This design was run with a modified .lib file in place of the original IHP SG13G2 PDK's. Gate delays, capacitances and power were changed (see the excerpt below), so these are not the results of the original IHP SG13G2. The PDK's .lef, .gds and wire RC files are unchanged.

===== src/rtl/instr_fetch_sequencer.sv =====
// Fetch/issue/update sequencer: fetches one word per instruction, decodes the
// branch class, holds it for execute, then takes the branch unit's next PC.
module instr_fetch_sequencer #(
    parameter logic [31:0] RESET_PC    = 32'd0,
    parameter logic [5:0]  HALT_OPCODE = 6'b111111
) (
    input  logic        clk,
    input  logic        rst,
    output logic        imem_req,
    output logic [31:0] imem_addr,
    input  logic        imem_ack,
    input  logic [31:0] imem_rdata,
    output logic [31:0] instr,
    output logic        instr_valid,
    input  logic        instr_ready,
    output logic [31:0] pc_cur,
    output logic [1:0]  branch_control_signal,
    output logic [5:0]  ins_func_code,
    output logic [31:0] dest_addr,
    input  logic [31:0] next_pc,
    output logic        link_we,
    output logic [31:0] link_data,
    output logic        halted
);

    typedef enum logic [1:0] {S_FETCH, S_ISSUE, S_UPDATE, S_HALT} state_t;

    typedef struct packed {
        logic [31:0] instr;
        logic [1:0]  ctrl;
        logic [5:0]  func;
        logic [31:0] dest;
    } dec_t;

    localparam dec_t DEC_RST = '{instr: 32'd0, ctrl: 2'b11, func: 6'd0, dest: 32'd0};

    function automatic dec_t decode(input logic [31:0] w);
        dec_t d;
        d.instr = w;
        case (w[31:26])
            6'b000101: d.ctrl = 2'b00;
            6'b000110: d.ctrl = 2'b01;
            6'b000111: d.ctrl = 2'b10;
            default:   d.ctrl = 2'b11;
        endcase
        d.func = w[5:0];
        d.dest = {12'b0, w[25:6]};
        return d;
    endfunction

    state_t      state_q, state_d;
    dec_t        dec_q;
    logic [31:0] pc_q;

    always_ff @(posedge clk) begin
        if (rst) state_q <= S_FETCH;
        else     state_q <= state_d;
    end

    // Decoded fields are registered at fetch so execute sees stable values.
    always_ff @(posedge clk) begin
        if (rst) begin
            pc_q  <= RESET_PC;
            dec_q <= DEC_RST;
        end else begin
            if (state_q == S_FETCH && imem_ack) dec_q <= decode(imem_rdata);
            if (state_q == S_UPDATE)            pc_q  <= next_pc;
        end
    end

    always_comb begin
        state_d     = state_q;
        imem_req    = 1'b0;
        instr_valid = 1'b0;
        link_we     = 1'b0;
        halted      = 1'b0;
        case (state_q)
            S_FETCH: begin
                imem_req = 1'b1;
                if (imem_ack)
                    state_d = (imem_rdata[31:26] == HALT_OPCODE) ? S_HALT : S_ISSUE;
            end
            S_ISSUE: begin
                instr_valid = 1'b1;
                if (instr_ready) state_d = S_UPDATE;
            end
            S_UPDATE: begin
                link_we = (dec_q.ctrl == 2'b10);
                state_d = S_FETCH;
            end
            S_HALT: begin
                halted = 1'b1;
            end
            default: state_d = S_FETCH;
        endcase
    end

    assign imem_addr             = pc_q;
    assign pc_cur                = pc_q;
    assign instr                 = dec_q.instr;
    assign branch_control_signal = dec_q.ctrl;
    assign ins_func_code         = dec_q.func;
    assign dest_addr             = dec_q.dest;
    assign link_data             = pc_q + 32'd1;

endmodule


===== config.mk =====
export PLATFORM = ihp-sg13g2
export DESIGN_NAME = instr_fetch_sequencer
export DESIGN_NICKNAME = d
export VERILOG_FILES = /design/src/rtl/instr_fetch_sequencer.sv
export SDC_FILE = /design/constraint.sdc
export NUM_CORES = 1
export LEC_CHECK = 0
export ABC_AREA = 1
export BUFFER_PORTS_ARGS = -buffer_cell sg13g2_buf_2
export CORE_MARGIN = 20
export CORE_UTILIZATION = 41
export CTS_CLUSTER_DIAMETER = 120
export DETAILED_ROUTE_END_ITERATION = 8
export LIB_FILES = /design/modified/sg13g2_stdcell_typ_1p20V_25C.lib
export PLACE_DENSITY = 0.78
export SKIP_CTS_REPAIR_TIMING = 1
export SYNTH_ARGS = -nofsm -noshare
export SYNTH_HDL_FRONTEND = slang
export SYNTH_SLANG_ARGS = --single-unit

===== constraint.sdc =====
create_clock -name clk -period 1.2 [get_ports clk]
set_clock_uncertainty 0.1 [all_clocks]
set_input_delay 0.24 -clock clk [delete_from_list [all_inputs] [get_ports clk]]
set_output_delay 0.24 -clock clk [all_outputs]
set_load 0.01 [all_outputs]

===== ihp-sg13g2_excerpts/config.mk =====
# From ihp-sg13g2/config.mk (excerpt)
# A value set with ?= is a default, which the design's own settings replace.
export DONT_USE_CELLS += \
sg13g2_lgcp_1 \
sg13g2_sighold \
sg13g2_slgcp_1 \
sg13g2_dfrbp_2
export MIN_ROUTING_LAYER    ?= Metal2
export MAX_ROUTING_LAYER    ?= Metal5

===== ihp-sg13g2_excerpts/tech.lef =====
# From ihp-sg13g2/lef/sg13g2_tech.lef (excerpt)
LAYER Metal2
  TYPE ROUTING ;
  DIRECTION VERTICAL ;
  PITCH 0.48 ;
  WIDTH 0.20 ;
END Metal2
LAYER Metal3
  TYPE ROUTING ;
  DIRECTION HORIZONTAL ;
  PITCH 0.42 ;
  WIDTH 0.20 ;
END Metal3
LAYER Metal4
  TYPE ROUTING ;
  DIRECTION VERTICAL ;
  PITCH 0.48 ;
  WIDTH 0.20 ;
END Metal4
LAYER Metal5
  TYPE ROUTING ;
  DIRECTION HORIZONTAL ;
  PITCH 0.42 ;
  WIDTH 0.20 ;
END Metal5
# From ihp-sg13g2/lef/sg13g2_stdcell.lef (excerpt)
SITE CoreSite
  CLASS CORE ;
  SIZE 0.48 BY 3.78 ;
END CoreSite

===== ihp-sg13g2_excerpts/setRC.tcl =====
# From ihp-sg13g2/setRC.tcl (excerpt)
# Resistance in kohm and capacitance in pF, per um of wire. Final timing uses extracted values instead.
set_layer_rc -layer Metal2 -resistance 2.53519E-03 -capacitance 1.69121E-04
set_layer_rc -layer Metal3 -resistance 1.54329E-03 -capacitance 1.82832E-04
set_layer_rc -layer Metal4 -resistance 6.31424E-04 -capacitance 1.66454E-04
set_layer_rc -layer Metal5 -resistance 6.84051E-04 -capacitance 8.57431E-05
set_wire_rc -signal -resistance 2.07259E-03 -capacitance 1.73072E-04
set_wire_rc -clock -resistance 2.48603E-03 -capacitance 1.44812E-04

===== ihp-sg13g2_excerpts/modified/cells.lib =====
/* modified .lib (not the original values) */
/* An excerpt, not the whole library; the values are the modified ones that the flow read. Cells:
   for some kinds of gate, the type with the most total area after synthesis. It also covers part of
   the worst setup path after synthesis. Delay tables are given for some arcs of that path, cut to
   the rows and columns near its slews and loads. Of an arc's conditions, only those that set its
   delay on the path are kept. Further tables are examples, with their first few index points only.
   Everything else is left out. */
/* /design/modified/sg13g2_stdcell_typ_1p20V_25C.lib (modified) */
library (sg13g2_stdcell_typ_1p20V_25C) {
  delay_model : table_lookup;
  capacitive_load_unit (1,pf);
  leakage_power_unit : "1pW";
  time_unit : "1ns";
  voltage_unit : "1V";
  input_threshold_pct_fall : 50;
  input_threshold_pct_rise : 50;
  nom_voltage : 1.2;
  output_threshold_pct_fall : 50;
  output_threshold_pct_rise : 50;
  slew_lower_threshold_pct_fall : 20;
  slew_lower_threshold_pct_rise : 20;
  slew_upper_threshold_pct_fall : 80;
  slew_upper_threshold_pct_rise : 80;
  power_lut_template (POWER_7x7ds1) {
    variable_1 : input_transition_time;
    variable_2 : total_output_net_capacitance;
  }
  lu_table_template (TIMING_DELAY_7x7ds1) {
    variable_1 : input_net_transition;
    variable_2 : total_output_net_capacitance;
  }
  power_lut_template (passive_POWER_7x1ds1) {
    variable_1 : input_transition_time;
  }
  cell (sg13g2_a21oi_1) {
    area : 9.072;
    cell_leakage_power : 326.259;
    pin (Y) {
      direction : "output";
      function : "!((A1*A2)+B1)";
      timing () {
        related_pin : "A1";
        timing_sense : negative_unate;
        timing_type : combinational;
        cell_rise (TIMING_DELAY_7x7ds1) {
          index_1 ("0.0186, 0.0966");
          index_2 ("0.001, 0.0234, 0.039");
          values ( \
            "0.0431574, 0.164407, 0.247237", \
            "0.066836, 0.194269, 0.277489" \
          );
        }
      }
    }
    pin (A1) {
      direction : "input";
      capacitance : 0.00244128;
    }
    pin (A2) {
      direction : "input";
      capacitance : 0.00247009;
    }
    pin (B1) {
      direction : "input";
      capacitance : 0.00233141;
    }
  }
  cell (sg13g2_and3_1) {
    area : 12.7008;
    cell_leakage_power : 277.191;
    pin (X) {
      direction : "output";
      function : "(A*B*C)";
      timing () {
        related_pin : "A";
        timing_sense : positive_unate;
        timing_type : combinational;
        cell_rise (TIMING_DELAY_7x7ds1) {
          index_1 ("0.0186, 0.0966, 0.174");
          index_2 ("0.001, 0.0234");
          values ( \
            "0.0692233, 0.127441", \
            "0.093709, 0.15232", \
            "0.111534, 0.171327" \
          );
        }
      }
    }
    pin (A) {
      direction : "input";
      capacitance : 0.001775;
    }
    pin (B) {
      direction : "input";
      capacitance : 0.00176009;
    }
    pin (C) {
      direction : "input";
      capacitance : 0.00176574;
    }
  }
  cell (sg13g2_buf_1) {
    area : 7.2576;
    cell_leakage_power : 154.444;
    pin (X) {
      direction : "output";
      function : "A";
      timing () {
        related_pin : "A";
        timing_sense : positive_unate;
        timing_type : combinational;
        cell_rise (TIMING_DELAY_7x7ds1) {
          index_1 ("0.0186, 0.0966, 0.174");
          index_2 ("0.001, 0.0234");
          values ( \
            "0.0332996, 0.0772611", \
            "0.0555928, 0.0999828", \
            "0.069538, 0.114422" \
          );
        }
      }
      internal_power () {
        related_pin : "A";
        rise_power (POWER_7x7ds1) {
          index_1 ("0.0186, 0.0966");
          index_2 ("0.001, 0.0234, 0.039");
          values ( \
            "0.00411438, 0.00440958, 0.004402", \
            "0.003919, 0.00416096, 0.00421626" \
          );
        }
      }
    }
    pin (A) {
      direction : "input";
      capacitance : 0.00160701;
    }
  }
  cell (sg13g2_dfrbpq_1) {
    area : 48.9888;
    cell_leakage_power : 1332.45;
    pin (Q) {
      direction : "output";
      function : "IQ";
      timing () {
        related_pin : "CLK";
        timing_sense : non_unate;
        timing_type : rising_edge;
        cell_rise (TIMING_DELAY_7x7ds1) {
          index_1 ("0.0186, 0.0966");
          index_2 ("0.001, 0.0234, 0.039");
          values ( \
            "0.078156, 0.110778, 0.132436", \
            "0.0969415, 0.129851, 0.151567" \
          );
        }
      }
    }
    pin (CLK) {
      direction : "input";
      capacitance : 0.0026312;
      internal_power () {
        rise_power (passive_POWER_7x1ds1) {
          index_1 ("0.0186, 0.0966, 0.174");
          values ( \
            "0.0122619, 0.0118332, 0.0118625" \
          );
        }
      }
    }
    pin (D) {
      direction : "input";
      capacitance : 0.00134864;
    }
    pin (RESET_B) {
      direction : "input";
      capacitance : 0.00483233;
    }
    ff (IQ,IQN) {
      clear : "RESET_B'";
      clocked_on : "CLK";
      next_state : "D";
    }
  }
  cell (sg13g2_inv_1) {
    area : 5.4432;
    cell_leakage_power : 146.167;
    pin (Y) {
      direction : "output";
      function : "!(A)";
    }
    pin (A) {
      direction : "input";
      capacitance : 0.0025807;
    }
  }
  cell (sg13g2_inv_4) {
    area : 10.8864;
    pin (Y) {
      direction : "output";
      function : "!(A)";
      timing () {
        related_pin : "A";
        timing_sense : negative_unate;
        timing_type : combinational;
        cell_fall (TIMING_DELAY_7x7ds1) {
          index_1 ("0.0186, 0.0966, 0.174");
          index_2 ("0.001, 0.0936");
          values ( \
            "0.0148008, 0.065624", \
            "0.0291021, 0.107086", \
            "0.0363398, 0.137981" \
          );
        }
      }
    }
    pin (A) {
      direction : "input";
      capacitance : 0.010099;
    }
  }
  cell (sg13g2_nand2_1) {
    area : 7.2576;
    cell_leakage_power : 143.805;
    pin (Y) {
      direction : "output";
      function : "!(A*B)";
    }
    pin (A) {
      direction : "input";
      capacitance : 0.00242418;
    }
    pin (B) {
      direction : "input";
      capacitance : 0.00250162;
    }
  }
  cell (sg13g2_nand4_1) {
    area : 10.8864;
    pin (Y) {
      direction : "output";
      function : "!(A*B*C*D)";
      timing () {
        related_pin : "A";
        timing_sense : negative_unate;
        timing_type : combinational;
        cell_fall (TIMING_DELAY_7x7ds1) {
          index_1 ("0.0186, 0.0966, 0.174");
          index_2 ("0.001, 0.0234");
          values ( \
            "0.0279997, 0.115743", \
            "0.0408091, 0.132055", \
            "0.0498345, 0.148345" \
          );
        }
      }
    }
    pin (A) {
      direction : "input";
      capacitance : 0.00241167;
    }
    pin (B) {
      direction : "input";
      capacitance : 0.00252869;
    }
    pin (C) {
      direction : "input";
      capacitance : 0.00254442;
    }
    pin (D) {
      direction : "input";
      capacitance : 0.00251945;
    }
  }
  cell (sg13g2_nor2_2) {
    area : 10.8864;
    pin (Y) {
      direction : "output";
      function : "!(A+B)";
      timing () {
        related_pin : "A";
        timing_sense : negative_unate;
        timing_type : combinational;
        cell_rise (TIMING_DELAY_7x7ds1) {
          index_1 ("0.0186, 0.0966, 0.174");
          index_2 ("0.001, 0.0234");
          values ( \
            "0.0283641, 0.0764662", \
            "0.0451642, 0.0985666", \
            "0.0537051, 0.115726" \
          );
        }
      }
    }
    pin (A) {
      direction : "input";
      capacitance : 0.00458462;
    }
    pin (B) {
      direction : "input";
      capacitance : 0.00442741;
    }
  }
  cell (sg13g2_nor2b_2) {
    area : 12.7008;
    cell_leakage_power : 416.159;
    pin (Y) {
      direction : "output";
      function : "!(A+!B_N)";
      timing () {
        related_pin : "A";
        timing_sense : negative_unate;
        timing_type : combinational;
        cell_rise (TIMING_DELAY_7x7ds1) {
          index_1 ("0.0186, 0.0966");
          index_2 ("0.001, 0.0468");
          values ( \
            "0.0221198, 0.120181", \
            "0.0369398, 0.145615" \
          );
        }
      }
    }
    pin (A) {
      direction : "input";
      capacitance : 0.0044806;
    }
    pin (B_N) {
      direction : "input";
      capacitance : 0.00211757;
    }
  }
  cell (sg13g2_o21ai_1) {
    area : 9.072;
    cell_leakage_power : 326.731;
    pin (Y) {
      direction : "output";
      function : "!((A1+A2)*B1)";
      timing () {
        related_pin : "A1";
        timing_sense : negative_unate;
        timing_type : combinational;
        cell_rise (TIMING_DELAY_7x7ds1) {
          index_1 ("0.0186, 0.0966");
          index_2 ("0.001, 0.0234, 0.039");
          values ( \
            "0.0594889, 0.199028, 0.294576", \
            "0.08486, 0.227868, 0.323668" \
          );
        }
      }
      internal_power () {
        related_pin : "B1";
        rise_power (POWER_7x7ds1) {
          index_1 ("0.0186, 0.0966, 0.174");
          index_2 ("0.001, 0.0234");
          values ( \
            "0.00170888, 0.00222709", \
            "0.00155412, 0.00198893", \
            "0.00170374, 0.00184296" \
          );
        }
      }
    }
    pin (A1) {
      direction : "input";
      capacitance : 0.00330412;
    }
    pin (A2) {
      direction : "input";
      capacitance : 0.00327379;
    }
    pin (B1) {
      direction : "input";
      capacitance : 0.00314544;
    }
  }
  cell (sg13g2_tiehi) {
    area : 7.2576;
    cell_leakage_power : 82.4539;
    pin (L_HI) {
      direction : "output";
      function : "1";
    }
  }
  cell (sg13g2_xnor2_1) {
    area : 14.5152;
    cell_leakage_power : 305.784;
    pin (Y) {
      direction : "output";
      function : "!(A^B)";
      timing () {
        related_pin : "B";
        timing_sense : positive_unate;
        timing_type : combinational;
        when : "A";
        cell_fall (TIMING_DELAY_7x7ds1) {
          index_1 ("0.0186, 0.0966");
          index_2 ("0.001, 0.0234");
          values ( \
            "0.0438833, 0.0995459", \
            "0.0634144, 0.120549" \
          );
        }
      }
    }
    pin (A) {
      direction : "input";
      capacitance : 0.00489096;
    }
    pin (B) {
      direction : "input";
      capacitance : 0.00442683;
    }
  }
}

(results with the modified .lib)
# Use of the excerpt's cells after synthesis
[synth_cell_usage]
columns = ["lib_cell", "n", "total_area_um2"]
rows = [
  ["dfrbpq_1", 68, 3331.2],
  ["buf_1", 90, 653.2],
  ["o21ai_1", 66, 598.8],
  ["a21oi_1", 62, 562.5],
  ["inv_1", 77, 419.1],
  ["xnor2_1", 18, 261.3],
  ["nand2_1", 27, 196.0],
  ["nand4_1", 7, 76.2],
  ["nor2b_2", 5, 63.5],
  ["and3_1", 1, 12.7],
  ["inv_4", 1, 10.9],
  ["nor2_2", 1, 10.9],
  ["tiehi", 1, 7.3],
  ["types not in the excerpt (11)", 38, 406.4],
  ["all cells", 462, 6609.9],
]

# Worst setup path after synthesis, arc by arc
# OpenSTA, ideal clock, no wires.
[synth_launch]
path_kind = "register to output"
launch_clk_at_ns = 0.0000
[synth_path_arcs]
columns = ["lib_cell", "pins", "edge_in_out", "in_slew_ns", "fanout", "output_load_pF", "arc_delay_ns"]
rows = [
  ["dfrbpq_1", "CLK->Q", "rise->rise", 0.0000, 4, 0.0268, 0.1110],
  ["inv_4", "A->Y", "rise->fall", 0.0584, 3, 0.0095, 0.0280],
  ["nor2_2", "A->Y", "fall->rise", 0.0184, 2, 0.0069, 0.0410],
  ["nand4_1", "A->Y", "rise->fall", 0.0340, 2, 0.0088, 0.0612],
  ["nor2b_2", "A->Y", "fall->rise", 0.0653, 3, 0.0087, 0.0486],
  ["nand4_1", "A->Y", "rise->fall", 0.0444, 2, 0.0088, 0.0630],
  ["nor2b_2", "A->Y", "fall->rise", 0.0658, 4, 0.0121, 0.0563],
  ["nand4_1", "A->Y", "rise->fall", 0.0537, 2, 0.0088, 0.0647],
  ["nor2b_2", "A->Y", "fall->rise", 0.0662, 3, 0.0094, 0.0504],
  ["nand4_1", "A->Y", "rise->fall", 0.0465, 2, 0.0088, 0.0634],
  ["nor2b_2", "A->Y", "fall->rise", 0.0659, 3, 0.0094, 0.0504],
  ["nand4_1", "A->Y", "rise->fall", 0.0465, 3, 0.0112, 0.0730],
  ["nor2b_2", "A->Y", "fall->rise", 0.0779, 7, 0.0192, 0.0757],
  ["nand2_1", "A->Y", "rise->fall", 0.0748, 2, 0.0068, 0.0365],
  ["xnor2_1", "B->Y", "fall->fall", 0.0293, 1, 0.0100, 0.0690],
]
[synth_capture]
arrival_ns = 0.8922
required_time_ns = 0.8600
path_slack_ns = -0.0322

(results with the modified .lib)
==> summary by stage <==
Floorplan
After floorplanning, the core was sized to cover 0.01533 mm². The die is 167.0 µm tall. Row generation in the floorplan step produced 32 rows.

Measured along the x axis, the die boundary spans 167.0 µm. 240 I/O pins were placed. The initial utilization of the core area, before any placement, comes to 0.4312. The inserted tap cell count is 0. The area of the die is 0.02788 mm².

Timing
In the finished design, the share of the clock period the worst path needs comes to 1.175. The hold violation total from the final report was 0. Setup repair after global routing could not meet its margin everywhere. For the pin with the worst max-slew slack, the measured transition is 0.1421 ns.

The relative slew slack is 0.9433. The max-fanout violation count is 1. Static timing analysis puts the maximum clock frequency at 0.7091 GHz. The final worst hold slack is 0.04752 ns. The shortest clock period the worst path allows after layout is 1.410 ns. Setup slack on the critical path of the routed design comes to -0.2102 ns.

Adding up every negative setup slack in the final design gives -1.784 ns. The count of final max-slew check failures is 0. Setup violations remaining at the end of the flow were counted as 14.

Route
The initial detailed-routing violation count is 152. In the routed layout, each cell is associated on average with a via count of 4.707. After detailed routing, the average wire length per cell comes to 23.04 µm.

Across all layers, the routed design uses 3,577 vias. The number of detailed-route iterations in the first pass is 4. For this run, design rule violations remaining after detail routing come to 0. The final wirelength is 17,510 µm. The number of antenna-violating nets in the routed design is 0.

Status
The final reports fail on fanout limit, setup timing. The flow ran to the end, but the final reports show violations.

Critical path
The signal on the critical path passes through nand2_2, nor2_2, nand4_1, nor2b_2, nand4_1, nor2b_2, nand4_1, nor2b_2, nand4_1, nor2b_2, nand4_1, nor2b_2, buf_1, nand3_1, nand2_1, nand2_1, buf_2. On the critical path, the stage with the largest delay is an instance of sg13g2_dfrbpq_2. The worst setup path is of the reg -> out kind.

Of all nets on the critical path, the largest fanout is 6. The slack of the worst reg-to-reg path is 0.42 ns. The data arrival time of the critical path is 1.07 ns. The highest cell delay on the worst timing path is 0.09 ns.

The nature of the critical path endpoint is a primary output. The type of element launching the critical path is a flip-flop. The required time at the worst-slack endpoint is 0.86 ns.

Global route
After global routing the overflow that remains totals 0. Entering global routing, the biggest net connects 17 pins. The wire length of the first global-routing pass is 25,750 µm. The number of antenna violations at the first check in global routing came to 0. The via count of the first global-routing pass is 3,642. The total global-route track usage is 0.08210.

Synthesis
The area of the mapped netlist is 0.006610 mm². The per-instance average area after synthesis is 14.31 µm². Synthesis handed over a netlist of 462 instances.

The number of warnings issued by yosys is 1. The flop and latch count out of synthesis is 68. In this run, distinct cell masters in the synthesized netlist total 24.

The sequential fraction of the synthesis area is 0.5040.

Layout
The number of antenna diodes in the final layout is 0. The filler cell count is 847. In the final layout, the share of cells above drive strength 1 is 0.3618. The finished cells cover 0.009582 mm².

The number of non-filler instances in the completed layout is 760. The count of nets after finishing is 815. The layout overhead on the synthesized area is 44.96%.

Flow run
Max-cap violations in this run came to 0.

Place
The half-perimeter wire length after placement is 14,990 µm. The count of buffers inserted at the top-level ports is 227. In this run, placement finished with an instance count of 725. The final weighted congestion in routability-driven placement is 0.6183. The area after detailed placement is 0.008943 mm². The worst slack after detailed placement is -0.01638 ns.

CTS
The longest clock path from root to sink contains 2 buffers. The clock drives 68 sinks. TritonCTS built the clock tree. Counting the buffers created by CTS gives 17. After clock tree synthesis, the clock-pin slew on the worst setup and hold paths is 0.02 ns. The tree is rooted in a sg13g2_buf_4. The clock reaches the later pin of the worst-skew pair after 0.18 ns. In this run the number of H-tree levels came out at 4.

Min path
The type of the most critical hold path is in -> reg.

Power
The maximum vdd ir drop is 18,740 µV. For this design the ratio of total power to cell area is 605.5 mW/mm². The cell leakage power is 658.2 nW.
-- power breakdown --
part / switching [mW] / internal (mW)
Clock: 0.582 / 0.994
Combinational: 0.339 / 0.229
Sequential: 0.0638 / 3.59
Total: 0.985 / 4.82
-- layout make-up --
class                           instances  area (µm²)  share of cell area
Sequential cell                        68        3337              0.3482
Timing Repair Buffer                  278        2451              0.2558
Clock buffer                           32       587.9             0.06135
Multi-Input combinational cell        223        2188              0.2284
Tie cell                               80       580.6             0.06059
Inverter                               79       437.3             0.04564
-- per-layer routing --
metal / vias up / routed length [µm] / track usage
Metal1: 1953 / - / -
Metal4: 0 / 176 / 0
Metal5: - / 0 / 0
Metal3: 42 / 7981 / 0.1341
Metal2: 1582 / 9355 / 0.2021
-- state kept, by name, indices dropped and copies added, names as in the netlist --
signal                 cells
imem_addr                 32
instr                     32
branch_control_signal      2
state_q                    2
-- cell families (layout without fill, tap and decap cells) --
| logic type | Yosys count | in the layout | synth area share |
|---|---|---|---|
| buffers and inverters | 169 | 389 | 0.1650 |
| AND/OR/NAND/NOR | 62 | 62 | 0.08208 |
| AO/OA/AOI/OAI | 133 | 133 | 0.1853 |
| other | 2 | 80 | 0.002196 |
| XOR/XNOR | 28 | 28 | 0.06149 |
| flip-flops | 68 | 68 | 0.5040 |
-- synth_stat cells --
library cell,number,area (µm²)
sg13g2_nor2_2,1,10.89
sg13g2_xor2_1,10,145.2
sg13g2_xnor2_1,18,261.3
sg13g2_a21oi_1,62,562.5
sg13g2_nor2b_1,4,36.29
sg13g2_inv_4,1,10.89
sg13g2_nor2b_2,5,63.50
sg13g2_nand2_1,27,196.0
sg13g2_nand2_2,1,10.89
sg13g2_nor3_1,3,27.22
sg13g2_nand4_1,7,76.20
sg13g2_nand2b_1,1,9.072
sg13g2_and3_1,1,12.70
sg13g2_o21ai_1,66,598.8
sg13g2_buf_1,90,653.2
sg13g2_tiehi,1,7.258
sg13g2_inv_1,77,419.1
sg13g2_inv_2,1,7.258
sg13g2_nor4_1,1,10.89
sg13g2_tielo,1,7.258
sg13g2_dfrbpq_1,68,3331
sg13g2_nand3_1,5,45.36
sg13g2_a21o_1,5,63.50
sg13g2_nor2_1,6,43.55
-- cells in the final DEF, fill, tap and decap left out --
cell type	instances
sg13g2_nor3_1	2
sg13g2_o21ai_1	66
sg13g2_a21o_1	5
sg13g2_and3_1	1
sg13g2_buf_8	17
sg13g2_xnor2_1	18
sg13g2_dfrbpq_1	65
sg13g2_buf_1	50
sg13g2_nand2b_1	1
sg13g2_nor2b_1	2
sg13g2_inv_1	77
sg13g2_a21oi_1	62
sg13g2_nor2b_2	7
sg13g2_nand2_2	1
sg13g2_nor2_1	6
sg13g2_dfrbpq_2	3
sg13g2_nand3_1	5
sg13g2_nor3_2	1
sg13g2_nand4_1	7
sg13g2_inv_2	1
sg13g2_nor4_1	1
sg13g2_tiehi	68
sg13g2_inv_4	1
sg13g2_tielo	12
sg13g2_nor2_2	1
sg13g2_nand2_1	27
sg13g2_buf_4	13
sg13g2_buf_2	230
sg13g2_xor2_1	10
-- worst max-delay path, delay by kind of cell, from the launching register on --
family | cells | cell delay [ns]
DFF | 1 | 0.09
buffers and inverters | 2 | 0.11
and+or+nand+nor | 15 | 0.67
-- final timing paths --
path                 from       endpoint  cells after the start
max          imem_addr[1]  link_data[30]                     17
min reg2reg     instr[30]      instr[30]                      2
max reg2reg    state_q[0]   imem_addr[3]                      7
min                   rst      instr[28]                      2
-- per-stage QoR --
step / power [mW] / util
4_1_cts: 5.855 / 0.6218
5_1_grt: 6.024 / 0.6251
3_3_place_gp: 4.221 / 0.5835
3_5_place_dp: 4.242 / 0.5835
2_1_floorplan: 3.962 / -
6_report: 5.802 / 0.6251
Note: power is estimated with default switching activity, not from simulation.
